This run uses the IHP SG13G2 PDK with a modified .lib file. The gates' delay, capacitance and power values were changed, so the results differ from those of the original IHP SG13G2. The other PDK files (.lef, .gds, wire RC) are unchanged.

[config.mk]
export PLATFORM = ihp-sg13g2
export DESIGN_NAME = mem_port_arbiter_flat
export DESIGN_NICKNAME = d
export VERILOG_FILES = /design/src/rtl/mem_port_arbiter_if.sv /design/src/rtl/mem_port_arbiter.sv /design/src/flat_wrapper.sv
export SDC_FILE = /design/constraint.sdc
export NUM_CORES = 1
export LEC_CHECK = 0
export BUFFER_PORTS_ARGS = -buffer_cell sg13g2_buf_2
export CORE_ASPECT_RATIO = 1.25
export CORE_MARGIN = 17
export CORE_UTILIZATION = 44
export DETAILED_ROUTE_END_ITERATION = 10
export LIB_FILES = /design/modified/sg13g2_stdcell_typ_1p20V_25C.lib
export PLACE_DENSITY = 0.78
export SETUP_SLACK_MARGIN = 0.02
export SYNTH_ARGS = -nofsm -noshare
export SYNTH_HDL_FRONTEND = slang
export SYNTH_SLANG_ARGS = --single-unit
[constraint.sdc]
create_clock -name clk -period 1.8 [get_ports clk]
set_input_delay 0.18 -clock clk [delete_from_list [all_inputs] [get_ports clk]]
set_output_delay 0.18 -clock clk [all_outputs]
set_load 0.005 [all_outputs]
[src/rtl/mem_port_arbiter_if.sv]
// Bundle of the fetch, data and memory-side signals around mem_port_arbiter.
// slave = the arbiter itself; master = the requesters and memory around it.
interface mem_port_arbiter_if #(
  parameter int AW = 32,
  parameter int DW = 32
);
  // Handshake: a requester raises *_req with stable addr/data and holds it
  // until *_gnt or *_done; *_gnt and *_done are single-cycle pulses, *_err
  // qualifies *_done, and *_rdata holds its value until the next read done.
  logic          if_req;
  logic [AW-1:0] if_addr;
  logic          if_gnt;
  logic          if_done;
  logic          if_err;
  logic [DW-1:0] if_rdata;

  logic          d_req;
  logic          d_we;
  logic [AW-1:0] d_addr;
  logic [DW-1:0] d_wdata;
  logic          d_gnt;
  logic          d_done;
  logic          d_err;
  logic [DW-1:0] d_rdata;

  logic          mem_en;
  logic          mem_we;
  logic [AW-1:0] mem_addr;
  logic [DW-1:0] mem_wdata;
  logic [DW-1:0] mem_rdata;

  logic          busy;
  logic          owner;

  modport slave (
    input  if_req, if_addr, d_req, d_we, d_addr, d_wdata, mem_rdata,
    output if_gnt, if_done, if_err, if_rdata,
    output d_gnt, d_done, d_err, d_rdata,
    output mem_en, mem_we, mem_addr, mem_wdata, busy, owner
  );

  modport master (
    output if_req, if_addr, d_req, d_we, d_addr, d_wdata, mem_rdata,
    input  if_gnt, if_done, if_err, if_rdata,
    input  d_gnt, d_done, d_err, d_rdata,
    input  mem_en, mem_we, mem_addr, mem_wdata, busy, owner
  );
endinterface

[src/rtl/mem_port_arbiter.sv]
// Round-robin arbiter sharing one fixed-latency memory port between the
// instruction-fetch path and the load/store path, with misalignment errors.
module mem_port_arbiter #(
  parameter int AW      = 32,
  parameter int DW      = 32,
  parameter int MEM_LAT = 1
) (
  input  logic                clk,
  input  logic                reset,
  mem_port_arbiter_if.slave   bus,
  output logic [1:0]          state_dbg
);

  typedef enum logic [1:0] {IDLE = 2'd0, BUSY = 2'd1, DONE = 2'd2, ERR = 2'd3} state_t;

  localparam int CW = $clog2(MEM_LAT + 1);
  localparam logic [CW-1:0] CNT_LAST = CW'(MEM_LAT - 1);

  state_t        state;
  logic [CW-1:0] cnt;
  logic          owner_q;
  logic          win_q;
  logic          we_q;
  logic [AW-1:0] addr_q;
  logic [DW-1:0] wdata_q;
  logic          mem_en_q, mem_we_q, busy_q;
  logic          if_gnt_q, if_done_q, if_err_q;
  logic          d_gnt_q, d_done_q, d_err_q;
  logic [DW-1:0] if_rdata_q, d_rdata_q;

  logic          any_req;
  logic          pick;
  logic [AW-1:0] sel_addr;

  // On a tie the requester that was not served last wins (0=fetch, 1=data).
  always_comb begin
    any_req  = bus.if_req | bus.d_req;
    pick     = 1'b0;
    if (bus.if_req && bus.d_req) pick = ~owner_q;
    else if (bus.d_req)          pick = 1'b1;
    sel_addr = pick ? bus.d_addr : bus.if_addr;
  end

  always_ff @(posedge clk or posedge reset) begin
    if (reset) begin
      state      <= IDLE;
      cnt        <= '0;
      owner_q    <= 1'b1;
      win_q      <= 1'b0;
      we_q       <= 1'b0;
      addr_q     <= '0;
      wdata_q    <= '0;
      mem_en_q   <= 1'b0;
      mem_we_q   <= 1'b0;
      busy_q     <= 1'b0;
      if_gnt_q   <= 1'b0;
      if_done_q  <= 1'b0;
      if_err_q   <= 1'b0;
      d_gnt_q    <= 1'b0;
      d_done_q   <= 1'b0;
      d_err_q    <= 1'b0;
      if_rdata_q <= '0;
      d_rdata_q  <= '0;
    end else begin
      if_gnt_q  <= 1'b0;
      if_done_q <= 1'b0;
      if_err_q  <= 1'b0;
      d_gnt_q   <= 1'b0;
      d_done_q  <= 1'b0;
      d_err_q   <= 1'b0;
      mem_we_q  <= 1'b0;
      case (state)
        IDLE: begin
          if (any_req) begin
            owner_q  <= pick;
            win_q    <= pick;
            busy_q   <= 1'b1;
            if_gnt_q <= ~pick;
            d_gnt_q  <= pick;
            if (sel_addr[1:0] != 2'b00) begin
              state     <= ERR;
              if_done_q <= ~pick;
              if_err_q  <= ~pick;
              d_done_q  <= pick;
              d_err_q   <= pick;
            end else begin
              state    <= BUSY;
              cnt      <= '0;
              addr_q   <= sel_addr;
              wdata_q  <= bus.d_wdata;
              we_q     <= pick & bus.d_we;
              mem_en_q <= 1'b1;
              // Write strobe only in the first BUSY cycle: one write per store.
              mem_we_q <= pick & bus.d_we;
            end
          end
        end
        BUSY: begin
          if (cnt == CNT_LAST) begin
            state     <= DONE;
            mem_en_q  <= 1'b0;
            if_done_q <= ~win_q;
            d_done_q  <= win_q;
          end else if (cnt != '1) begin
            cnt <= cnt + CW'(1);
          end
        end
        DONE: begin
          state  <= IDLE;
          busy_q <= 1'b0;
          if (!we_q) begin
            if (win_q) d_rdata_q  <= bus.mem_rdata;
            else       if_rdata_q <= bus.mem_rdata;
          end
        end
        ERR: begin
          state  <= IDLE;
          busy_q <= 1'b0;
        end
        default: state <= IDLE;
      endcase
    end
  end

  assign bus.if_gnt    = if_gnt_q;
  assign bus.if_done   = if_done_q;
  assign bus.if_err    = if_err_q;
  assign bus.if_rdata  = if_rdata_q;
  assign bus.d_gnt     = d_gnt_q;
  assign bus.d_done    = d_done_q;
  assign bus.d_err     = d_err_q;
  assign bus.d_rdata   = d_rdata_q;
  assign bus.mem_en    = mem_en_q;
  assign bus.mem_we    = mem_we_q;
  assign bus.mem_addr  = addr_q;
  assign bus.mem_wdata = wdata_q;
  assign bus.busy      = busy_q;
  assign bus.owner     = owner_q;
  assign state_dbg     = state;

endmodule

[src/flat_wrapper.sv]
// flat-port wrapper written by rule: the top's interface ports become plain ports
module mem_port_arbiter_flat 
#(
  parameter int AW      = 32,
  parameter int DW      = 32,
  parameter int MEM_LAT = 1
)
  (clk, reset, state_dbg, bus_if_req, bus_if_addr, bus_d_req, bus_d_we, bus_d_addr, bus_d_wdata, bus_mem_rdata, bus_if_gnt, bus_if_done, bus_if_err, bus_if_rdata, bus_d_gnt, bus_d_done, bus_d_err, bus_d_rdata, bus_mem_en, bus_mem_we, bus_mem_addr, bus_mem_wdata, bus_busy, bus_owner);
  mem_port_arbiter_if #(.AW(AW), .DW(DW)) bus_i ();
  input  logic clk;
  input  logic reset;
  output logic [1:0] state_dbg;
  input wire logic [$bits(bus_i.if_req)-1:0] bus_if_req;
  input wire logic [$bits(bus_i.if_addr)-1:0] bus_if_addr;
  input wire logic [$bits(bus_i.d_req)-1:0] bus_d_req;
  input wire logic [$bits(bus_i.d_we)-1:0] bus_d_we;
  input wire logic [$bits(bus_i.d_addr)-1:0] bus_d_addr;
  input wire logic [$bits(bus_i.d_wdata)-1:0] bus_d_wdata;
  input wire logic [$bits(bus_i.mem_rdata)-1:0] bus_mem_rdata;
  output wire logic [$bits(bus_i.if_gnt)-1:0] bus_if_gnt;
  output wire logic [$bits(bus_i.if_done)-1:0] bus_if_done;
  output wire logic [$bits(bus_i.if_err)-1:0] bus_if_err;
  output wire logic [$bits(bus_i.if_rdata)-1:0] bus_if_rdata;
  output wire logic [$bits(bus_i.d_gnt)-1:0] bus_d_gnt;
  output wire logic [$bits(bus_i.d_done)-1:0] bus_d_done;
  output wire logic [$bits(bus_i.d_err)-1:0] bus_d_err;
  output wire logic [$bits(bus_i.d_rdata)-1:0] bus_d_rdata;
  output wire logic [$bits(bus_i.mem_en)-1:0] bus_mem_en;
  output wire logic [$bits(bus_i.mem_we)-1:0] bus_mem_we;
  output wire logic [$bits(bus_i.mem_addr)-1:0] bus_mem_addr;
  output wire logic [$bits(bus_i.mem_wdata)-1:0] bus_mem_wdata;
  output wire logic [$bits(bus_i.busy)-1:0] bus_busy;
  output wire logic [$bits(bus_i.owner)-1:0] bus_owner;
  assign bus_i.if_req = bus_if_req;
  assign bus_i.if_addr = bus_if_addr;
  assign bus_i.d_req = bus_d_req;
  assign bus_i.d_we = bus_d_we;
  assign bus_i.d_addr = bus_d_addr;
  assign bus_i.d_wdata = bus_d_wdata;
  assign bus_i.mem_rdata = bus_mem_rdata;
  assign bus_if_gnt = bus_i.if_gnt;
  assign bus_if_done = bus_i.if_done;
  assign bus_if_err = bus_i.if_err;
  assign bus_if_rdata = bus_i.if_rdata;
  assign bus_d_gnt = bus_i.d_gnt;
  assign bus_d_done = bus_i.d_done;
  assign bus_d_err = bus_i.d_err;
  assign bus_d_rdata = bus_i.d_rdata;
  assign bus_mem_en = bus_i.mem_en;
  assign bus_mem_we = bus_i.mem_we;
  assign bus_mem_addr = bus_i.mem_addr;
  assign bus_mem_wdata = bus_i.mem_wdata;
  assign bus_busy = bus_i.busy;
  assign bus_owner = bus_i.owner;
  mem_port_arbiter #(.AW(AW), .DW(DW), .MEM_LAT(MEM_LAT)) u_core (.clk(clk), .reset(reset), .bus(bus_i), .state_dbg(state_dbg));
endmodule
[ihp-sg13g2_excerpts/config.mk]
# Some lines of ihp-sg13g2/config.mk
# A value set with ?= is a default, which the design's own settings replace.
export DONT_USE_CELLS += \
sg13g2_lgcp_1 \
sg13g2_sighold \
sg13g2_slgcp_1 \
sg13g2_dfrbp_2
export MIN_ROUTING_LAYER    ?= Metal2
export MAX_ROUTING_LAYER    ?= Metal5
[ihp-sg13g2_excerpts/tech.lef]
# Some lines of ihp-sg13g2/lef/sg13g2_tech.lef
LAYER Metal2
  TYPE ROUTING ;
  DIRECTION VERTICAL ;
  PITCH 0.48 ;
  WIDTH 0.20 ;
END Metal2
LAYER Metal3
  TYPE ROUTING ;
  DIRECTION HORIZONTAL ;
  PITCH 0.42 ;
  WIDTH 0.20 ;
END Metal3
LAYER Metal4
  TYPE ROUTING ;
  DIRECTION VERTICAL ;
  PITCH 0.48 ;
  WIDTH 0.20 ;
END Metal4
LAYER Metal5
  TYPE ROUTING ;
  DIRECTION HORIZONTAL ;
  PITCH 0.42 ;
  WIDTH 0.20 ;
END Metal5
# Some lines of ihp-sg13g2/lef/sg13g2_stdcell.lef
SITE CoreSite
  CLASS CORE ;
  SIZE 0.48 BY 3.78 ;
END CoreSite
[ihp-sg13g2_excerpts/setRC.tcl]
# Some lines of ihp-sg13g2/setRC.tcl
# Resistance in kohm and capacitance in pF, per um of wire. Final timing uses extracted values instead.
set_layer_rc -layer Metal2 -resistance 2.53519E-03 -capacitance 1.69121E-04
set_layer_rc -layer Metal3 -resistance 1.54329E-03 -capacitance 1.82832E-04
set_layer_rc -layer Metal4 -resistance 6.31424E-04 -capacitance 1.66454E-04
set_layer_rc -layer Metal5 -resistance 6.84051E-04 -capacitance 8.57431E-05
set_wire_rc -signal -resistance 2.07259E-03 -capacitance 1.73072E-04
set_wire_rc -clock -resistance 2.48603E-03 -capacitance 1.44812E-04
[ihp-sg13g2_excerpts/modified/cells.lib]
/* modified .lib: these are not the original PDK's values */
/* Excerpt of the modified library that the flow read. It holds, for a selection of cell families,
   the type with the most instances after synthesis (run 1). It also covers part of the worst setup
   path after synthesis (run 1). Some of that path's arcs have their delay table, with only the
   index points near the path's slews and loads. Where several tables fit an arc's edges, the
   slowest sets its delay; tables that set no delay on this path are left out. Further tables are
   examples, with their first few index points only. Other cells, attributes and tables are omitted.
   */
/* /design/modified/sg13g2_stdcell_typ_1p20V_25C.lib (modified) */
library (sg13g2_stdcell_typ_1p20V_25C) {
  delay_model : table_lookup;
  capacitive_load_unit (1,pf);
  leakage_power_unit : "1pW";
  time_unit : "1ns";
  voltage_unit : "1V";
  input_threshold_pct_fall : 50;
  input_threshold_pct_rise : 50;
  nom_voltage : 1.2;
  output_threshold_pct_fall : 50;
  output_threshold_pct_rise : 50;
  slew_lower_threshold_pct_fall : 20;
  slew_lower_threshold_pct_rise : 20;
  slew_upper_threshold_pct_fall : 80;
  slew_upper_threshold_pct_rise : 80;
  power_lut_template (POWER_7x7ds1) {
    variable_1 : input_transition_time;
    variable_2 : total_output_net_capacitance;
  }
  lu_table_template (TIMING_DELAY_7x7ds1) {
    variable_1 : input_net_transition;
    variable_2 : total_output_net_capacitance;
  }
  power_lut_template (passive_POWER_7x1ds1) {
    variable_1 : input_transition_time;
  }
  cell (sg13g2_a21o_1) {
    area : 12.7008;
    cell_leakage_power : 215.283;
    pin (X) {
      direction : "output";
      function : "((A1*A2)+B1)";
    }
    pin (A1) {
      direction : "input";
      capacitance : 0.00244582;
      rise_capacitance : 0.00243898;
      fall_capacitance : 0.00245267;
    }
    pin (A2) {
      direction : "input";
      capacitance : 0.00252661;
      rise_capacitance : 0.00256625;
      fall_capacitance : 0.00248695;
    }
    pin (B1) {
      direction : "input";
      capacitance : 0.00236847;
      rise_capacitance : 0.00242636;
      fall_capacitance : 0.00231058;
    }
  }
  cell (sg13g2_a21oi_2) {
    area : 14.5152;
    pin (Y) {
      direction : "output";
      function : "!((A1*A2)+B1)";
      timing () {
        related_pin : "B1";
        timing_sense : negative_unate;
        timing_type : combinational;
        when : "(A1 * !A2)";
        cell_rise (TIMING_DELAY_7x7ds1) {
          index_1 ("0.0186, 0.0966, 0.174");
          index_2 ("0.001, 0.0468");
          values ( \
            "0.0345713, 0.15239", \
            "0.0568067, 0.182693", \
            "0.0698053, 0.211848" \
          );
        }
      }
    }
    pin (A1) {
      direction : "input";
      capacitance : 0.00523174;
      rise_capacitance : 0.0051823;
      fall_capacitance : 0.00528116;
    }
    pin (A2) {
      direction : "input";
      capacitance : 0.00547225;
      rise_capacitance : 0.00555422;
      fall_capacitance : 0.00539028;
    }
    pin (B1) {
      direction : "input";
      capacitance : 0.0050761;
      rise_capacitance : 0.00520348;
      fall_capacitance : 0.0049487;
    }
  }
  cell (sg13g2_and2_1) {
    area : 9.072;
    cell_leakage_power : 165.132;
    pin (X) {
      direction : "output";
      function : "(A*B)";
      timing () {
        related_pin : "A";
        timing_sense : positive_unate;
        timing_type : combinational;
        cell_rise (TIMING_DELAY_7x7ds1) {
          index_1 ("0.0186, 0.0966");
          index_2 ("0.001, 0.0234, 0.039");
          values ( \
            "0.0464082, 0.0945574, 0.125149", \
            "0.068941, 0.117772, 0.14831" \
          );
        }
      }
    }
    pin (A) {
      direction : "input";
      capacitance : 0.00284767;
      rise_capacitance : 0.00284969;
      fall_capacitance : 0.00284563;
    }
    pin (B) {
      direction : "input";
      capacitance : 0.00284045;
      rise_capacitance : 0.00290024;
      fall_capacitance : 0.00278067;
    }
  }
  cell (sg13g2_buf_2) {
    area : 9.072;
    cell_leakage_power : 390.322;
    pin (X) {
      direction : "output";
      function : "A";
      internal_power () {
        related_pin : "A";
        rise_power (POWER_7x7ds1) {
          index_1 ("0.0186, 0.0966");
          index_2 ("0.001, 0.0468");
          values ( \
            "0.00942214, 0.0103783", \
            "0.00916535, 0.00987887" \
          );
        }
      }
    }
    pin (A) {
      direction : "input";
      capacitance : 0.00214779;
      rise_capacitance : 0.00218366;
      fall_capacitance : 0.00211193;
    }
  }
  cell (sg13g2_buf_8) {
    area : 23.5872;
    pin (X) {
      direction : "output";
      function : "A";
      timing () {
        related_pin : "A";
        timing_sense : positive_unate;
        timing_type : combinational;
        cell_rise (TIMING_DELAY_7x7ds1) {
          index_1 ("0.0186, 0.0966");
          index_2 ("0.001, 0.1872");
          values ( \
            "0.0329635, 0.0759395", \
            "0.0552703, 0.0989401" \
          );
        }
      }
    }
    pin (A) {
      direction : "input";
      capacitance : 0.00702394;
      rise_capacitance : 0.00714126;
      fall_capacitance : 0.00690663;
    }
  }
  cell (sg13g2_dfrbpq_1) {
    area : 48.9888;
    cell_leakage_power : 745.353;
    pin (Q) {
      direction : "output";
      function : "IQ";
      timing () {
        related_pin : "CLK";
        timing_sense : non_unate;
        timing_type : rising_edge;
        cell_fall (TIMING_DELAY_7x7ds1) {
          index_1 ("0.0186, 0.0966");
          index_2 ("0.001, 0.0234");
          values ( \
            "0.121885, 0.165203", \
            "0.151596, 0.195014" \
          );
        }
      }
    }
    pin (CLK) {
      direction : "input";
      capacitance : 0.00202187;
      rise_capacitance : 0.00216763;
      fall_capacitance : 0.00185181;
      internal_power () {
        rise_power (passive_POWER_7x1ds1) {
          index_1 ("0.0186, 0.0966, 0.174");
          values ( \
            "0.00695948, 0.00671611, 0.00673275" \
          );
        }
      }
    }
    pin (D) {
      direction : "input";
      capacitance : 0.00103632;
      rise_capacitance : 0.00102896;
      fall_capacitance : 0.0010437;
    }
    pin (RESET_B) {
      direction : "input";
      capacitance : 0.00371326;
      rise_capacitance : 0.00372051;
      fall_capacitance : 0.00370722;
    }
    ff (IQ,IQN) {
      clear : "RESET_B'";
      clocked_on : "CLK";
      next_state : "D";
    }
  }
  cell (sg13g2_inv_1) {
    area : 5.4432;
    cell_leakage_power : 90.0946;
    pin (Y) {
      direction : "output";
      function : "!(A)";
      timing () {
        related_pin : "A";
        timing_sense : negative_unate;
        timing_type : combinational;
        cell_rise (TIMING_DELAY_7x7ds1) {
          index_1 ("0.0186, 0.0966, 0.174");
          index_2 ("0.001, 0.0234");
          values ( \
            "0.0178913, 0.0738603", \
            "0.0346551, 0.11082", \
            "0.0430296, 0.140096" \
          );
        }
      }
    }
    pin (A) {
      direction : "input";
      capacitance : 0.00209324;
      rise_capacitance : 0.00213102;
      fall_capacitance : 0.00205547;
    }
  }
  cell (sg13g2_mux2_1) {
    area : 18.144;
    cell_leakage_power : 445.874;
    pin (X) {
      direction : "output";
      function : "(!S*A0)+(S*A1)";
      timing () {
        related_pin : "S";
        timing_sense : negative_unate;
        timing_type : combinational;
        when : "(A0 * !A1)";
        cell_fall (TIMING_DELAY_7x7ds1) {
          index_1 ("0.0186, 0.0966, 0.174");
          index_2 ("0.001, 0.0234");
          values ( \
            "0.0873224, 0.128951", \
            "0.108355, 0.149938", \
            "0.121758, 0.163266" \
          );
        }
      }
      internal_power () {
        related_pin : "S";
        rise_power (POWER_7x7ds1) {
          index_1 ("0.0186, 0.0966");
          index_2 ("0.001, 0.0234, 0.039");
          values ( \
            "0.0084414, 0.00879535, 0.00882093", \
            "0.00835645, 0.00869246, 0.00874677" \
          );
        }
      }
    }
    pin (A0) {
      direction : "input";
      capacitance : 0.00258591;
      rise_capacitance : 0.0026254;
      fall_capacitance : 0.00254641;
    }
    pin (A1) {
      direction : "input";
      capacitance : 0.00268269;
      rise_capacitance : 0.00272202;
      fall_capacitance : 0.00264336;
    }
    pin (S) {
      direction : "input";
      capacitance : 0.00469679;
      rise_capacitance : 0.00473983;
      fall_capacitance : 0.00465375;
    }
  }
  cell (sg13g2_nand2_1) {
    area : 7.2576;
    cell_leakage_power : 119.431;
    pin (Y) {
      direction : "output";
      function : "!(A*B)";
      timing () {
        related_pin : "A";
        timing_sense : negative_unate;
        timing_type : combinational;
        cell_rise (TIMING_DELAY_7x7ds1) {
          index_1 ("0.0186, 0.0966, 0.174");
          index_2 ("0.001, 0.0234, 0.039");
          values ( \
            "0.016357, 0.0625394, 0.0936691", \
            "0.031468, 0.0932494, 0.12549", \
            "0.0390091, 0.117582, 0.153672" \
          );
        }
      }
    }
    pin (A) {
      direction : "input";
      capacitance : 0.00288593;
      rise_capacitance : 0.00292764;
      fall_capacitance : 0.00284422;
    }
    pin (B) {
      direction : "input";
      capacitance : 0.00297812;
      rise_capacitance : 0.00309603;
      fall_capacitance : 0.0028602;
    }
  }
  cell (sg13g2_nor2_1) {
    area : 7.2576;
    cell_leakage_power : 119.41;
    pin (Y) {
      direction : "output";
      function : "!(A+B)";
      timing () {
        related_pin : "A";
        timing_sense : negative_unate;
        timing_type : combinational;
        cell_rise (TIMING_DELAY_7x7ds1) {
          index_1 ("0.0186, 0.0966");
          index_2 ("0.001, 0.0234, 0.039");
          values ( \
            "0.0327194, 0.134875, 0.204903", \
            "0.0511763, 0.159151, 0.229414" \
          );
        }
      }
    }
    pin (A) {
      direction : "input";
      capacitance : 0.00270621;
      rise_capacitance : 0.00268084;
      fall_capacitance : 0.00273157;
    }
    pin (B) {
      direction : "input";
      capacitance : 0.00259796;
      rise_capacitance : 0.00266357;
      fall_capacitance : 0.00253235;
    }
  }
  cell (sg13g2_o21ai_1) {
    area : 9.072;
    cell_leakage_power : 252.014;
    pin (Y) {
      direction : "output";
      function : "!((A1+A2)*B1)";
      timing () {
        related_pin : "A1";
        timing_sense : negative_unate;
        timing_type : combinational;
        cell_rise (TIMING_DELAY_7x7ds1) {
          index_1 ("0.0186, 0.0966");
          index_2 ("0.001, 0.0234, 0.039");
          values ( \
            "0.0534732, 0.178902, 0.264787", \
            "0.0762786, 0.204826, 0.290938" \
          );
        }
      }
    }
    pin (A1) {
      direction : "input";
      capacitance : 0.00340527;
      rise_capacitance : 0.00349882;
      fall_capacitance : 0.00331171;
    }
    pin (A2) {
      direction : "input";
      capacitance : 0.00337401;
      rise_capacitance : 0.00356282;
      fall_capacitance : 0.0031852;
    }
    pin (B1) {
      direction : "input";
      capacitance : 0.00324173;
      rise_capacitance : 0.00333262;
      fall_capacitance : 0.00315084;
    }
  }
  cell (sg13g2_or2_1) {
    area : 9.072;
    cell_leakage_power : 176.938;
    pin (X) {
      direction : "output";
      function : "(A+B)";
    }
    pin (A) {
      direction : "input";
      capacitance : 0.00190094;
      rise_capacitance : 0.00189366;
      fall_capacitance : 0.00190821;
    }
    pin (B) {
      direction : "input";
      capacitance : 0.00176878;
      rise_capacitance : 0.0018087;
      fall_capacitance : 0.00172886;
    }
  }
  cell (sg13g2_or3_1) {
    area : 12.7008;
    pin (X) {
      direction : "output";
      function : "(A+B+C)";
      timing () {
        related_pin : "A";
        timing_sense : positive_unate;
        timing_type : combinational;
        cell_fall (TIMING_DELAY_7x7ds1) {
          index_1 ("0.0186, 0.0966");
          index_2 ("0.001, 0.0234");
          values ( \
            "0.117009, 0.18296", \
            "0.140776, 0.206863" \
          );
        }
      }
    }
    pin (A) {
      direction : "input";
      capacitance : 0.00199756;
      rise_capacitance : 0.0020057;
      fall_capacitance : 0.00198942;
    }
    pin (B) {
      direction : "input";
      capacitance : 0.00194628;
      rise_capacitance : 0.00197457;
      fall_capacitance : 0.00191798;
    }
    pin (C) {
      direction : "input";
      capacitance : 0.00185037;
      rise_capacitance : 0.00192453;
      fall_capacitance : 0.00177622;
    }
  }
}
(results with the modified .lib)
# Cells and area after synthesis (run 1), for the excerpt's cell types
[synth_cells_by_type]
columns = ["lib_cell", "count", "total_area_um2"]
rows = [
  ["mux2_1", 154, 2794.2],
  ["dfrbpq_1", 142, 6956.4],
  ["buf_2", 7, 63.5],
  ["nor2_1", 7, 50.8],
  ["buf_8", 5, 117.9],
  ["inv_1", 4, 21.8],
  ["a21o_1", 3, 38.1],
  ["o21ai_1", 3, 27.2],
  ["and2_1", 2, 18.1],
  ["or2_1", 2, 18.1],
  ["nand2_1", 2, 14.5],
  ["a21oi_2", 1, 14.5],
  ["or3_1", 1, 12.7],
  ["other types (16)", 33, 595.0],
  ["total", 366, 10743.0],
]

# Slew, load and delay along the worst setup path after synthesis (run 1)
# No wires, ideal clock.
[synth_launch]
kind = "reg2reg"
launch_clk_at_ns = 0.0000
[synth_arcs]
columns = ["lib_cell", "arc", "edges", "in_slew_ns", "fanout", "load_cap_pF", "arc_delay_ns", "out_arrival_ns"]
rows = [
  ["dfrbpq_1", "CLK to Q", "rise to fall", 0.0000, 2, 0.0119, 0.1359, 0.1359],
  ["buf_8", "A to X", "fall to fall", 0.0362, 6, 0.0168, 0.0454, 0.1813],
  ["or3_1", "A to X", "fall to fall", 0.0133, 1, 0.0029, 0.1210, 0.3023],
  ["buf_4", "A to X", "fall to fall", 0.0299, 8, 0.0251, 0.0499, 0.3522],
  ["a21oi_2", "B1 to Y", "fall to rise", 0.0202, 1, 0.0071, 0.0508, 0.4031],
  ["buf_8", "A to X", "rise to rise", 0.0500, 8, 0.0948, 0.0637, 0.4668],
  ["buf_16", "A to X", "rise to rise", 0.0358, 10, 0.0474, 0.0434, 0.5102],
  ["mux2_1", "S to X", "rise to fall", 0.0156, 1, 0.0010, 0.0866, 0.5967],
]
[synth_path_end]
t_arrival_ns = 0.5967
t_required_ns = 1.7073
setup_slack_ns = 1.1106

(results with the modified .lib)
==> flow_summary.toml, run 1 <==
[outcome]
run_status = "finished with violations"
violations = "fanout limit"

[power]
ir_worst_vdd_uv = 8140
combPwrFrac = 0.260
p_seq_frac = 0.411
internal_power_mw = 8.51
p_per_area_nw_per_um2 = 751
p_sw_frac = 0.227
clkPwrFrac = 0.330
leakage_nw = 1150
switchingPower_mw = 2.50

[route]
drc = 0
num_vias = 3947
viasPerCell = 5.44
drt-initial-drc-count = 154
postRouteAntennaNets = 0
wl_per_cell_um = 32.2
firstDrtPassIters = 4
drt-total-wl_um = 23300

[placement]
dpl.cell_count = 662
port_buffers = 272
globalplace.congestion = 0.617
dp_hpwl_um = 18700

[synthesis]
synth_largest_area_cell = "dfrbpq_1"
yosysWarnings = 1
synthesis.area_um2 = 10700
synth_nets = 499
ys.flop_type = "dfrbpq_1"
postSynthAreaPerCell_um2 = 29.4
ys_seq_area_frac = 0.648
synthTopCellsByArea = "dfrbpq_1, mux2_1, buf_16"
synth_cell_types = 29
synth_top_area_frac = 0.648
synth_seq_cells = 142
syn_inst = 366

[setup_path]
startpoint_type = "flop"
critical_path_buf_inv_count = 3
startpoint = "u_core.state_dbg[1]"
reg2reg_from = "u_core.state_dbg[1]"
path_class = "flop to flop"
cpLargestDelayFamily = "simple AND/OR/NAND/NOR gates"
critical_path_arrival_ps = 1150
cp-end-kind = "flop"
cp_cell_sequence = "inv_2 -> nor3_2 -> nor2b_1 -> buf_1 -> buf_1 -> mux2_1"
crit_required_ps = 1890
critPathSlowestCell = "nor2b_1"
slowest_delay_ps = 250
path_common_cell = "buf_1"
cp_max_fo = 8

[die]
die_x_um = 174
n_tap_cell = 0
dieArea_um2 = 36300
pin_count = 273
rows = 45
die_h_um = 209
core_area_um2 = 23700
start_util = 0.454

[finish]
syn_to_final_growth_pct = 36.5
final_nets = 846
layout.cells.non_filler = 725
antenna_cells = 0
layout-drive-gt1-share = 0.479
final_common_cell = "buf_2"
layout_common_cells = "buf_2, mux2_1, dfrbpq_1"

[sta]
period_minus_slack_ps = 1050
finClkSkew_ps = 12.3
worst_pin_slew_ps = 266
hold_viol = 0
period_share = 0.584
final.setup.tns_ps = 0
drv_fanout = 1
finalSetupViolCount = 0
fmax_mhz = 951
rsz0062_at_grt = "no"
maxSlewHeadroom = 0.894
slew_violations = 0

[clocking]
clk_path_buf_depth = 3
cts_buffers = 49
cts_resized = 0
cts_setup_buffers = 0
clk_latency_ps = 190
clock-root-buffer = "buf_8"
clock_sinks = 142
clk_pin_slew_ps = 10
cts_hold_buf = 0
cts_tree = "done"
htree_levels = 5

[global_routing]
grt_pass1_wl_um = 34800
grt_max_degree = 17
overflow = 0
grt_usage = 0.0867
first_global_vias = 4607
antenna_found_initial = 0

[job]
max-cap-violations = 0

[worst_hold_path]
hp-class = "primary input to flop"
hp-start = "bus_d_wdata[29]"
[through the flow]
stage               total power [mW]  setup slack, ps  cell area, um2  hold WS [ps]   util
global placement                7.34              779           13000           200  0.550
detailed placement              7.43              720           13000           202  0.550
global route                    11.6              680           14700          60.6  0.619
floorplan                       5.97              700           10700           198      -
finish                          11.0              749           14700           111  0.619
CTS                             11.1              729           14700           100  0.619
[worst register-to-register path: stages (launching register included)]
cell,delay [ps]
dfrbpq_1,180
inv_2,50
nor3_2,80
nor2b_1,250
buf_1,130
buf_1,140
mux2_1,120
[final cells by class]
class,count,area [um2]
fill,1117,9010
clock buffer,63,1630
sequential,142,6960
multi-input combinational,195,3230
timing repair buffer,318,2800
inverter,7,45.4
[power groups by stage]
stage	clock, mW	sequential, mW	combinational, mW
final	3.63	4.52	2.86
after global placement	0	4.50	2.84
after global routing	3.84	4.65	3.11
after CTS	3.67	4.55	2.91
after detailed placement	0	4.52	2.91
after floorplan	0	4.45	1.52
[final timing paths]
check                      cells past startpoint                  endpoint  slack [ps]
setup / recovery                               6    u_core.bus.if_rdata[6]         750
hold / removal                                 2  u_core.bus.mem_wdata[29]         110
setup reg to reg                               6    u_core.bus.if_rdata[6]         750
hold reg to reg                                1    u_core.bus.mem_addr[1]         200
max in group asynchronous                      6   u_core.bus.mem_addr[14]        1140
min in group asynchronous                      2    u_core.bus.if_rdata[1]         180
[cell families after synthesis]
logic type,count (synthesis),synth area share
buffers and inverters,29,0.0517
and+or+nand+nor,27,0.0250
AOI/OAI and AO/OA,12,0.0120
DFF,142,0.648
muxes,156,0.264
[layer usage]
layer / up-vias / part of all wire / global-route usage / wire (um)
Metal1: 2122 / - / - / -
Metal2: 1808 / 0.52 / 0.209 / 12100
Metal5: - / 0 / 0 / 0
Metal4: 0 / 0.0023 / 0 / 53
Metal3: 17 / 0.48 / 0.146 / 11200
[state kept, by name (all words and copies together), names as in the netlist]
register	cells
u_core.bus.mem_we	1
u_core.bus.if_done	1
u_core.bus.mem_wdata	32
u_core.bus.busy	1
u_core.bus.d_done	1
u_core.bus.owner	1
u_core.bus.d_rdata	32
u_core.state_dbg	2
u_core.bus.if_err	1
u_core.bus.d_err	1
u_core.we_q	1
u_core.bus.d_gnt	1
u_core.bus.mem_en	1
u_core.bus.mem_addr	32
u_core.win_q	1
u_core.bus.if_gnt	1
u_core.bus.if_rdata	32
[cell usage after synthesis, types with 2 or more instances]
master	count
mux2_1	154
dfrbpq_1	142
buf_2	7
nor2_1	7
buf_16	6
buf_8	5
buf_4	4
inv_1	4
a21o_1	3
a21oi_1	3
inv_2	3
nor3_1	3
o21ai_1	3
a22oi_1	2
and2_1	2
mux2_2	2
nand2_1	2
nor2_2	2
or2_1	2
Power figures use the tool's default switching activity.
==> inputs of run 2 (changes only) <==
clock period = 0.9 ns   (was 1.8 ns; I/O delays follow)
(results with the modified .lib)
==> flow_summary.toml, run 2 (synthesis results as in run 1) <==
[outcome]
run_status = "finished with violations"
violations = "fanout limit"

[clocking]
clk_path_buf_depth = 3
clock_sinks = 142
clk_pin_slew_ps = 10
clock-root-buffer = "buf_8"
htree_levels = 5
cts_resized = 0
cts_tree = "done"
clk_latency_ps = 180
cts_hold_buf = 0
cts_buffers = 49
cts_setup_buffers = 0

[die]
dieArea_um2 = 36300
rows = 45
pin_count = 273
core_area_um2 = 23700
n_tap_cell = 0
die_h_um = 209
die_x_um = 174
start_util = 0.454

[finish]
layout_common_cells = "buf_2, mux2_1, dfrbpq_1"
multiInputGateArea_um2 = 3230
final_common_cell = "buf_2"
antenna_cells = 0
syn_to_final_growth_pct = 37.6
seq_area_um2 = 6960
final_nets = 858
layout-drive-gt1-share = 0.488
nFillCells = 1092

[global_routing]
overflow = 0
grt_max_degree = 17
antenna_found_initial = 0
grt_usage = 0.0870
grt_pass1_wl_um = 34900
first_global_vias = 4490

[worst_hold_path]
hp-class = "primary input to flop"

[route]
firstDrtPassIters = 4
drc = 0
viasPerCell = 5.44
wl_per_cell_um = 32.6
drt-initial-drc-count = 124
postRouteAntennaNets = 0
drt-total-wl_um = 24100
num_vias = 4009

[sta]
period_minus_slack_ps = 826
final.setup.tns_ps = 0
worst_pin_slew_ps = 195
slew_violations = 0
hold_ws_ps = 28.5
rsz0062_at_grt = "no"
maxSlewHeadroom = 0.922
hold_viol = 0
fmax_mhz = 1210
drv_fanout = 1
finalSetupViolCount = 0
finClkSkew_ps = 3.21
period_share = 0.918

[setup_path]
crit_required_ps = 990
cp-end-kind = "flop"
cp_max_fo = 8
path_class = "flop to flop"
startpoint_type = "flop"
critical_path_arrival_ps = 910

[power]
ir_worst_vdd_uv = 10100
power_mw = 22.2
p_per_area_nw_per_um2 = 1500
leakage_nw = 1150

[placement]
dp_hpwl_um = 19400
port_buffers = 272
globalplace.congestion = 0.616

[job]
max-cap-violations = 0
run 2: changes by cell type in the layout (fill, tap and decap cells not counted):
cell,before,now
buf_1,46,45
buf_2,286,299
inv_2,4,3
inv_4,0,1
run 2: per-stage QoR:
step	util	worst slack (ps)	cell area, um2	std cells
after CTS	0.624	77.9	14800	737
after detailed placement	0.555	84.8	13100	674
final	0.624	73.9	14800	737
after floorplan	-	211	10700	366
after global routing	0.624	24.3	14800	737
after global placement	0.555	103	13100	673
run 2: cell type report:
| cell class | count | area share |
|---|---|---|
| Sequential cell | 142 | 0.471 |
| Multi-Input combinational cell | 195 | 0.219 |
| Timing Repair Buffer | 330 | 0.197 |
| Clock buffer | 63 | 0.110 |
| Inverter | 7 | 0.00331 |
run 2: report_power, final:
group	internal (mW)	switching (mW)
combinational	3.68	2.20
clock	5.37	1.88
sequential	8.05	0.995
total	17.1	5.08
run 2: path summary, 6_finish.rpt:
kind	startpoint	slack (ps)	depth (start not counted)	to
max in group asynchronous	reset	510	5	u_core.bus.d_rdata[25]
max reg2reg	u_core.state_dbg[1]	70	7	u_core.bus.if_rdata[10]
max	u_core.state_dbg[1]	70	7	u_core.bus.if_rdata[10]
min	bus_d_we	30	2	u_core.bus.mem_we
min reg2reg	u_core.bus.mem_addr[0]	200	1	u_core.bus.mem_addr[0]
min in group asynchronous	reset	170	3	u_core.bus.mem_wdata[5]
run 2: layer usage:
metal   wire (um)  global-route usage  part of all wire  up-vias
Metal1          -                   -                 -     2147
Metal4         63                   0            0.0026        0
Metal3      11200               0.143              0.46       23
Metal5          0                   0                 0        -
Metal2      12800               0.215              0.53     1839
run 2: critical path, stage by stage, from the launching register on:
cell,delay [ps]
dfrbpq_1,150
inv_2,40
nor3_2,80
nor2b_1,80
buf_2,90
buf_2,60
buf_1,110
mux2_1,120
==> inputs of run 3 (changes only) <==
MAX_ROUTING_LAYER = Metal4   (was unset)
(results with the modified .lib)
==> flow_summary.toml, run 3 (synthesis results as in run 1) <==
[die]
pin_count = 273
die_h_um = 209
n_tap_cell = 0
dieArea_um2 = 36300
core_area_um2 = 23700
start_util = 0.454
die_x_um = 174
rows = 45

[sta]
slew_violations = 0
finalSetupViolCount = 0
rsz0062_at_grt = "no"
maxSlewHeadroom = 0.923
fmax_mhz = 1230
final.setup.tns_ps = 0
period_minus_slack_ps = 816
finClkSkew_ps = 3.91
drv_fanout = 1
worst_pin_slew_ps = 193
hold_viol = 0
period_share = 0.906

[global_routing]
grt_max_degree = 17
first_global_vias = 4519
antenna_found_initial = 0
grt_usage = 0.122
overflow = 0
grt_pass1_wl_um = 35100

[route]
wl_per_cell_um = 32.6
drt-total-wl_um = 24000
viasPerCell = 5.44
drc = 0
top_layer_used = "Metal4"
wl_metal3_um = 11200
wl_metal2_um = 12800
firstDrtPassIters = 4
drt-initial-drc-count = 145
wl_metal4_um = 78
postRouteAntennaNets = 0
num_vias = 4010

[power]
internal_power_mw = 17.1
p_seq_frac = 0.408
clkPwrFrac = 0.327
switchingPower_mw = 5.08
power_mw = 22.2
ir_worst_vdd_uv = 10100
combPwrFrac = 0.265
p_per_area_nw_per_um2 = 1500
p_sw_frac = 0.229
leakage_nw = 1150

[worst_hold_path]
holdPathEnd = "u_core.bus.mem_we"
hp-class = "primary input to flop"
hp-start = "bus_d_we"
hold_depth = 2

[clocking]
clk_latency_ps = 180
cts_hold_buf = 0
clk_path_buf_depth = 3
clk_pin_slew_ps = 10
clock_sinks = 142
htree_levels = 5
cts_resized = 0
cts_setup_buffers = 0
cts_buffers = 49
clock-root-buffer = "buf_8"
cts_tree = "done"

[finish]
antenna_cells = 0
layout_common_cells = "buf_2, mux2_1, dfrbpq_1"
final_nets = 858
final_common_cell = "buf_2"
layout.cells.non_filler = 737
layout-drive-gt1-share = 0.488
syn_to_final_growth_pct = 37.6

[setup_path]
path_common_cell = "buf_2"
cp-end-kind = "flop"
reg2reg_depth = 7
crit_required_ps = 990
startpoint_type = "flop"
critPathSlowestCell = "dfrbpq_1"
cp_max_fo = 8
reg2reg_from = "u_core.state_dbg[1]"
slowest_delay_ps = 150
cp_cell_sequence = "inv_2 -> nor3_2 -> nor2b_1 -> buf_2 -> buf_2 -> buf_1 -> mux2_1"
r2r_slack_ps = 80
path_class = "flop to flop"
critical_path_arrival_ps = 910
timing.rr.end = "u_core.bus.if_rdata[27]"

[placement]
dp_hpwl_um = 19400
globalplace.congestion = 0.776
dpl.cell_count = 674
port_buffers = 272

[outcome]
violations = "fanout limit"
run_status = "finished with violations"

[job]
max-cap-violations = 0
[run 3: cell counts in the layout (fill, tap and decap cells not counted)]
No cell type changed its count.
[run 3: worst max-delay path by stage]
stage,start,endpoint,slack (ps),cells after the start
finish,u_core.state_dbg[1],u_core.bus.if_rdata[27],80,7
global route,u_core.bus.owner,u_core.bus.mem_addr[15],20,6
detailed placement,u_core.bus.owner,u_core.bus.mem_addr[20],80,6
floorplan,u_core.state_dbg[1],u_core.bus.mem_addr[10],210,7
global placement,bus_if_req,u_core.bus.mem_wdata[1],100,7
CTS,u_core.bus.owner,u_core.bus.mem_addr[29],80,6
[run 3: per-layer routing]
metal   vias up  track usage
Metal1     2144            -
Metal2     1840        0.216
Metal3       26        0.143
Metal4        0            0
Metal5        -            -
[run 3: power by group through the flow]
stage          registers, mW  logic [mW]  clock network, mW
6_report                9.05        5.88               7.26
5_1_grt                 9.29        6.38               7.60
4_1_cts                 9.09        5.98               7.32
3_5_place_dp            9.06        5.94                  0
3_3_place_gp            9.00        5.80                  0
2_1_floorplan           8.90        3.03                  0
[run 3: worst max-delay path: cells and delay by family, from the launching register on]
kind / cells / cell delay (ps)
muxes: 1 / 120
buffers and inverters: 4 / 290
DFF: 1 / 150
and+or+nand+nor: 2 / 160
[run 3: per-stage QoR]
step,hold slack (ps),setup WS [ps],area (um2),util
after floorplan,162,211,10700,-
after global placement,199,103,13100,0.555
after detailed placement,200,84.8,13100,0.555
after CTS,15.7,77.9,14800,0.624
after global routing,12.3,23.4,14800,0.624
final,30.5,84.2,14800,0.624
[run 3: final cells by class]
cell class / count / area [um2]
multi-input combinational: 195 / 3230
timing repair buffer: 330 / 2910
sequential: 142 / 6960
inverter: 7 / 49.0
clock buffer: 63 / 1630
fill: 1092 / 8900
